$ cat src/rtl/product_accumulator.sv
// Sums TERMS consecutive 8-bit products into one ACC_W-bit result behind a valid/ready port.
// Define PRODUCT_ACCUMULATOR_SAT_EN to saturate on overflow; the default build wraps modulo 2^ACC_W.
module product_accumulator #(
  parameter int ACC_W = 16,
  parameter int TERMS = 4
) (
  input  logic             clk,
  input  logic             rst_n,
  input  logic             clr,
  input  logic             prod_valid,
  output logic             prod_ready,
  input  logic [7:0]       prod,
  output logic             res_valid,
  input  logic             res_ready,
  output logic [ACC_W-1:0] res,
  output logic             res_ovf
);
  // state | meaning
  // ACCUM | accepting products into the running sum
  // HOLD  | result presented, waiting for res_ready or clr
  localparam int CNT_W = (TERMS > 1) ? $clog2(TERMS) : 1;
  localparam logic [CNT_W-1:0] CNT_LAST = CNT_W'(TERMS - 1);

  typedef enum logic {ACCUM = 1'b0, HOLD = 1'b1} state_t;

  state_t           state, state_nxt;
  logic [ACC_W-1:0] acc, acc_nxt;
  logic [CNT_W-1:0] cnt;
  logic             ovf;
  logic [ACC_W:0]   sum;
  logic             carry, accept, last;

  assign sum   = {1'b0, acc} + {{(ACC_W-7){1'b0}}, prod};
  assign carry = sum[ACC_W];

`ifdef PRODUCT_ACCUMULATOR_SAT_EN
  // Once at all-ones, any further nonzero term carries again, so saturation sticks.
  assign acc_nxt = carry ? {ACC_W{1'b1}} : sum[ACC_W-1:0];
`else
  assign acc_nxt = sum[ACC_W-1:0];
`endif

  assign last      = (cnt == CNT_LAST);
  assign res_valid = (state == HOLD);

  always_comb begin
    state_nxt  = state;
    prod_ready = (state == ACCUM) && !clr;
    accept     = prod_valid && prod_ready;
    case (state)
      ACCUM:   if (accept && last) state_nxt = HOLD;
      HOLD:    if (clr || res_ready) state_nxt = ACCUM;
      default: state_nxt = ACCUM;
    endcase
  end

  always_ff @(posedge clk or negedge rst_n) begin
    if (!rst_n) state <= ACCUM;
    else        state <= state_nxt;
  end

  always_ff @(posedge clk or negedge rst_n) begin
    if (!rst_n) begin
      acc     <= '0;
      cnt     <= '0;
      ovf     <= 1'b0;
      res     <= '0;
      res_ovf <= 1'b0;
    end else if (clr) begin
      acc <= '0;
      cnt <= '0;
      ovf <= 1'b0;
    end else if (accept) begin
      if (last) begin
        res     <= acc_nxt;
        res_ovf <= ovf | carry;
        acc     <= '0;
        cnt     <= '0;
        ovf     <= 1'b0;
      end else begin
        acc <= acc_nxt;
        cnt <= cnt + 1'b1;
        ovf <= ovf | carry;
      end
    end
  end

endmodule

$ cat config.mk
export PLATFORM = asap7
export DESIGN_NAME = product_accumulator
export DESIGN_NICKNAME = d
export VERILOG_FILES = /design/src/rtl/product_accumulator.sv
export SDC_FILE = /design/constraint.sdc
export NUM_CORES = 1
export LEC_CHECK = 0
export ABC_AREA = 1
export BUFFER_PORTS_ARGS = -buffer_cell BUFx4_ASAP7_75t_R
export CAP_MARGIN = 30
export CORE_ASPECT_RATIO = 0.75
export CORE_MARGIN = 1.2
export CORE_UTILIZATION = 35
export CORNER = BC
export CTS_BUF_LIST = BUFx8_ASAP7_75t_R
export DETAILED_ROUTE_END_ITERATION = 7
export PLACE_DENSITY_LB_ADDON = 0.3
export SYNTH_ARGS = -nofsm -noshare
export SYNTH_HDL_FRONTEND = slang
export SYNTH_SLANG_ARGS = --single-unit
$ cat constraint.sdc
# times in ps, capacitances in fF
create_clock -name clk -period 300 [get_ports clk]
set_clock_uncertainty 15 [all_clocks]
set_input_delay 15 -clock clk [delete_from_list [all_inputs] [get_ports clk]]
set_output_delay 15 -clock clk [all_outputs]
set_load 0.5 [all_outputs]
==> flow_metrics.env <==
export IMPL_mostFrequentLayoutCells="55 x INVx1, 38 x NOR2x1, 37 x NAND2x1, 37 x DFFASRHQNx1, 37 x TIEHIx1"
export IMPL_cts_tree="built"
export IMPL_globalplace_congestion=0.5464
export IMPL_cts_buffers=5
export IMPL_drive_above_1_share_pct=22.31
export IMPL_register_area_um2=14.03
export IMPL_async_reset_ff_share_pct=100.0
export IMPL_r2r_setup_slack_ps=72
export IMPL_fin_nets=377
export IMPL_tightest_slew_ps=130.8
export IMPL_endpoint_kind="register"
export IMPL_drt_iter0_drc=24
export IMPL_die_w_um=14.41
export IMPL_finalSetupViolations=0
export IMPL_drv_slew=0
export IMPL_hold_depth=3
export IMPL_die_height_um=11.41
export IMPL_crit_required_ps=307
export IMPL_synth_cell_area_um2=37.85
export IMPL_synth_seq_cells=37
export IMPL_grt_total_usage_pct=5.396
export IMPL_insertion_delay_ps=36
export IMPL_leakagePower_nw=23.04
export IMPL_arrival_ps=235
export IMPL_yosysTopAreaCell="DFFASRHQNx1"
export IMPL_reg2reg_depth=7
export IMPL_synth_xor_xnor_area_share_pct=9.399
export IMPL_clkTransAtPathRegs_ps=12
export IMPL_portBuffers=31
export IMPL_powerDensity_nw_per_um2=15210
export IMPL_p_seq_share_pct=36.6
export IMPL_fin_cells=427
export IMPL_grt_setup_unrepaired="no"
export IMPL_grt_max_degree=38
export IMPL_cts_resized=0
export IMPL_synth_compound_area_share_pct=19.80
export IMPL_relSlewSlack_pct=59.12
export IMPL_nFillCells=527
export IMPL_synthTopCellsByArea="DFFASRHQNx1 37%, NOR2x1 8.8%, NAND2x1 8.6%, OAI21x1 7.4%, AOI21x1 6.5%"
export IMPL_placeableCoreArea_um2=103.1
export IMPL_cts_root_buf="BUFx8"
export IMPL_switchingPower_uw=225.5
export IMPL_synth_fa_ha_area_share_pct=0.5393
export IMPL_min_period_ps=228.4
export IMPL_path_max_fanout=3
export IMPL_ys_flop_type="DFFASRHQNx1"
export IMPL_hold_violations=0
export IMPL_area_growth_pct=20.45
export IMPL_fp_row_count=32
export IMPL_yosys_warnings=1
export IMPL_cts_sinks=37
export IMPL_crit_type="register to register"
export IMPL_yosysSeqAreaShare_pct=37.06
export IMPL_totalWireLength_um=691
export IMPL_grt_pass1_vias=2363
export IMPL_max_freq_ghz=4.379
export IMPL_dr_pass1_iters=4
export IMPL_cap_violations=0
export IMPL_fin_tns_setup_ps=0
export IMPL_peakVddDrop_uv=3415
export IMPL_synth_top_area_share_pct=37.06
export IMPL_stdcell_area_um2=45.59
export IMPL_final_common_cell="INVx1"
export IMPL_dp_final_hpwl_um=538.2
export IMPL_multi_input_area_um2=20.66
export IMPL_synthDistinctLibCells=30
export IMPL_yosys_area_share_simple_pct=24.85
export IMPL_timing_final_crit_share_pct=76.13
export IMPL_avgRoutedWirePerCell_um=1.618
export IMPL_htree_num_levels=2
export IMPL_routed_wl_m3_um=298
export IMPL_dpl_cell_area_um2=44.13
export IMPL_routed_via_density=5.920
export IMPL_fin_ws_ps=71.62
export IMPL_grt_pass1_wl_um=1158
export IMPL_n_antenna_cell=0
export IMPL_initial_core_util_pct=36.71
export IMPL_outcome="completed"
export IMPL_dpl_cell_count=415
export IMPL_synth_comb_area_leader="simple AND/OR/NAND/NOR gates"
export IMPL_syn_inst=288
export IMPL_cts_buffer_depth=2
export IMPL_place_ws_ps=73.43
export IMPL_grt_remaining_overflow=0
export IMPL_drtAntennaViolNets=0
export IMPL_vias=2528
export IMPL_p_comb_share_pct=40.9
export IMPL_drt_m2_wl_um=330
export IMPL_internal_power_uw=467.9
export IMPL_switching_share_pct=32.52
export IMPL_avgSynthCellArea_um2=0.1314
export IMPL_finalPower_uw=693.5
export IMPL_drcViolationCount=0
export IMPL_clockPowerShare_pct=22.5
export IMPL_wl_m4_um=50
export IMPL_ios=32
export IMPL_die_area_um2=164.3
export IMPL_worst_setup_path_start_kind="register"
export IMPL_holdCritPathClass="primary input to register"
[Yosys cell counts, drive strengths merged, types with 5 or more instances]
cell type and number:
DFFASRHQN 37, NAND2 38, AOI21 21, AO21 10, INV 60, XOR2 17
BUF 5, AO32 6, XNOR2 5, OAI21 24, NOR2 43
[worst paths after layout]
path / startpoint / to
min in group asynchronous: rst_n / acc[5]
worst min register to register: res[12] / res[12]
worst max-delay path: acc[0] / acc[8]
worst min-delay path: prod[0] / res[0]
max in group asynchronous: rst_n / res[1]
worst max register to register: acc[0] / acc[8]
[cell families after synthesis]
kind of cell / count (synthesis)
other: 1
AND/OR/NAND/NOR: 96
adder cells (fa/ha/maj): 1
flip-flops: 37
AO/OA/AOI/OAI: 66
XOR/XNOR: 22
buffers and inverters: 65
[critical path, stage by stage, from the launching register on]
cell,delay (ps)
DFFASRHQNx1,49
NOR2x1,19
FAx1,35
NOR2x1,18
OAI21x1,21
OAI21x1,19
XOR2x2,28
OAI22x1,9
[per-layer routing]
metal / part of all wire [%] / vias to the layer above / track usage (%)
M1: - / 999 / -
M4: 7.2 / 18 / 2.134
M2: 48 / 1411 / 13.83
M3: 43 / 100 / 9.327
M7: 0 / - / 0
M5: 1.7 / 0 / 1.190
M6: 0 / 0 / 0
[flip-flops by register name (all words and copies together), names as in the netlist]
| signal | count |
|---|---|
| ovf | 1 |
| res_ovf | 1 |
| acc | 16 |
| res_valid | 1 |
| res | 16 |
| cnt | 2 |
[per-stage QoR]
| stage | hold WS (ps) | util (%) |
|---|---|---|
| 6_report | 2.005 | 44.22 |
| 5_1_grt | 1.555 | 44.22 |
| 4_1_cts | 0.9175 | 44.22 |
| 3_5_place_dp | 13.45 | 42.80 |
| 3_3_place_gp | 14.36 | 42.80 |
| 2_1_floorplan | -16.90 | - |
[final cells by class]
class,instances,share of cell area [%]
clock buffer,6,2.303
tap,64,4.093
multi-input combinational,185,45.32
timing repair buffer,37,7.931
inverter,60,5.948
sequential,37,30.76
clock inverter,1,0.09594
tie,37,3.550
[what timing repair did]
item / CTS / global route
endpoints found under the hold margin: 39 / 0
setup buffers: 0 / 0
hold buffers: 5 / 0
[power by group through the flow]
| stage | Clock (mW) | Combinational [mW] | Sequential, mW |
|---|---|---|---|
| 2_1_floorplan | 0 | 0.179 | 0.253 |
| 3_3_place_gp | 0 | 0.284 | 0.257 |
| 3_5_place_dp | 0 | 0.285 | 0.257 |
| 4_1_cts | 0.158 | 0.288 | 0.254 |
| 5_1_grt | 0.164 | 0.301 | 0.257 |
| 6_report | 0.156 | 0.284 | 0.254 |
Note: power is estimated with default switching activity, not from simulation.
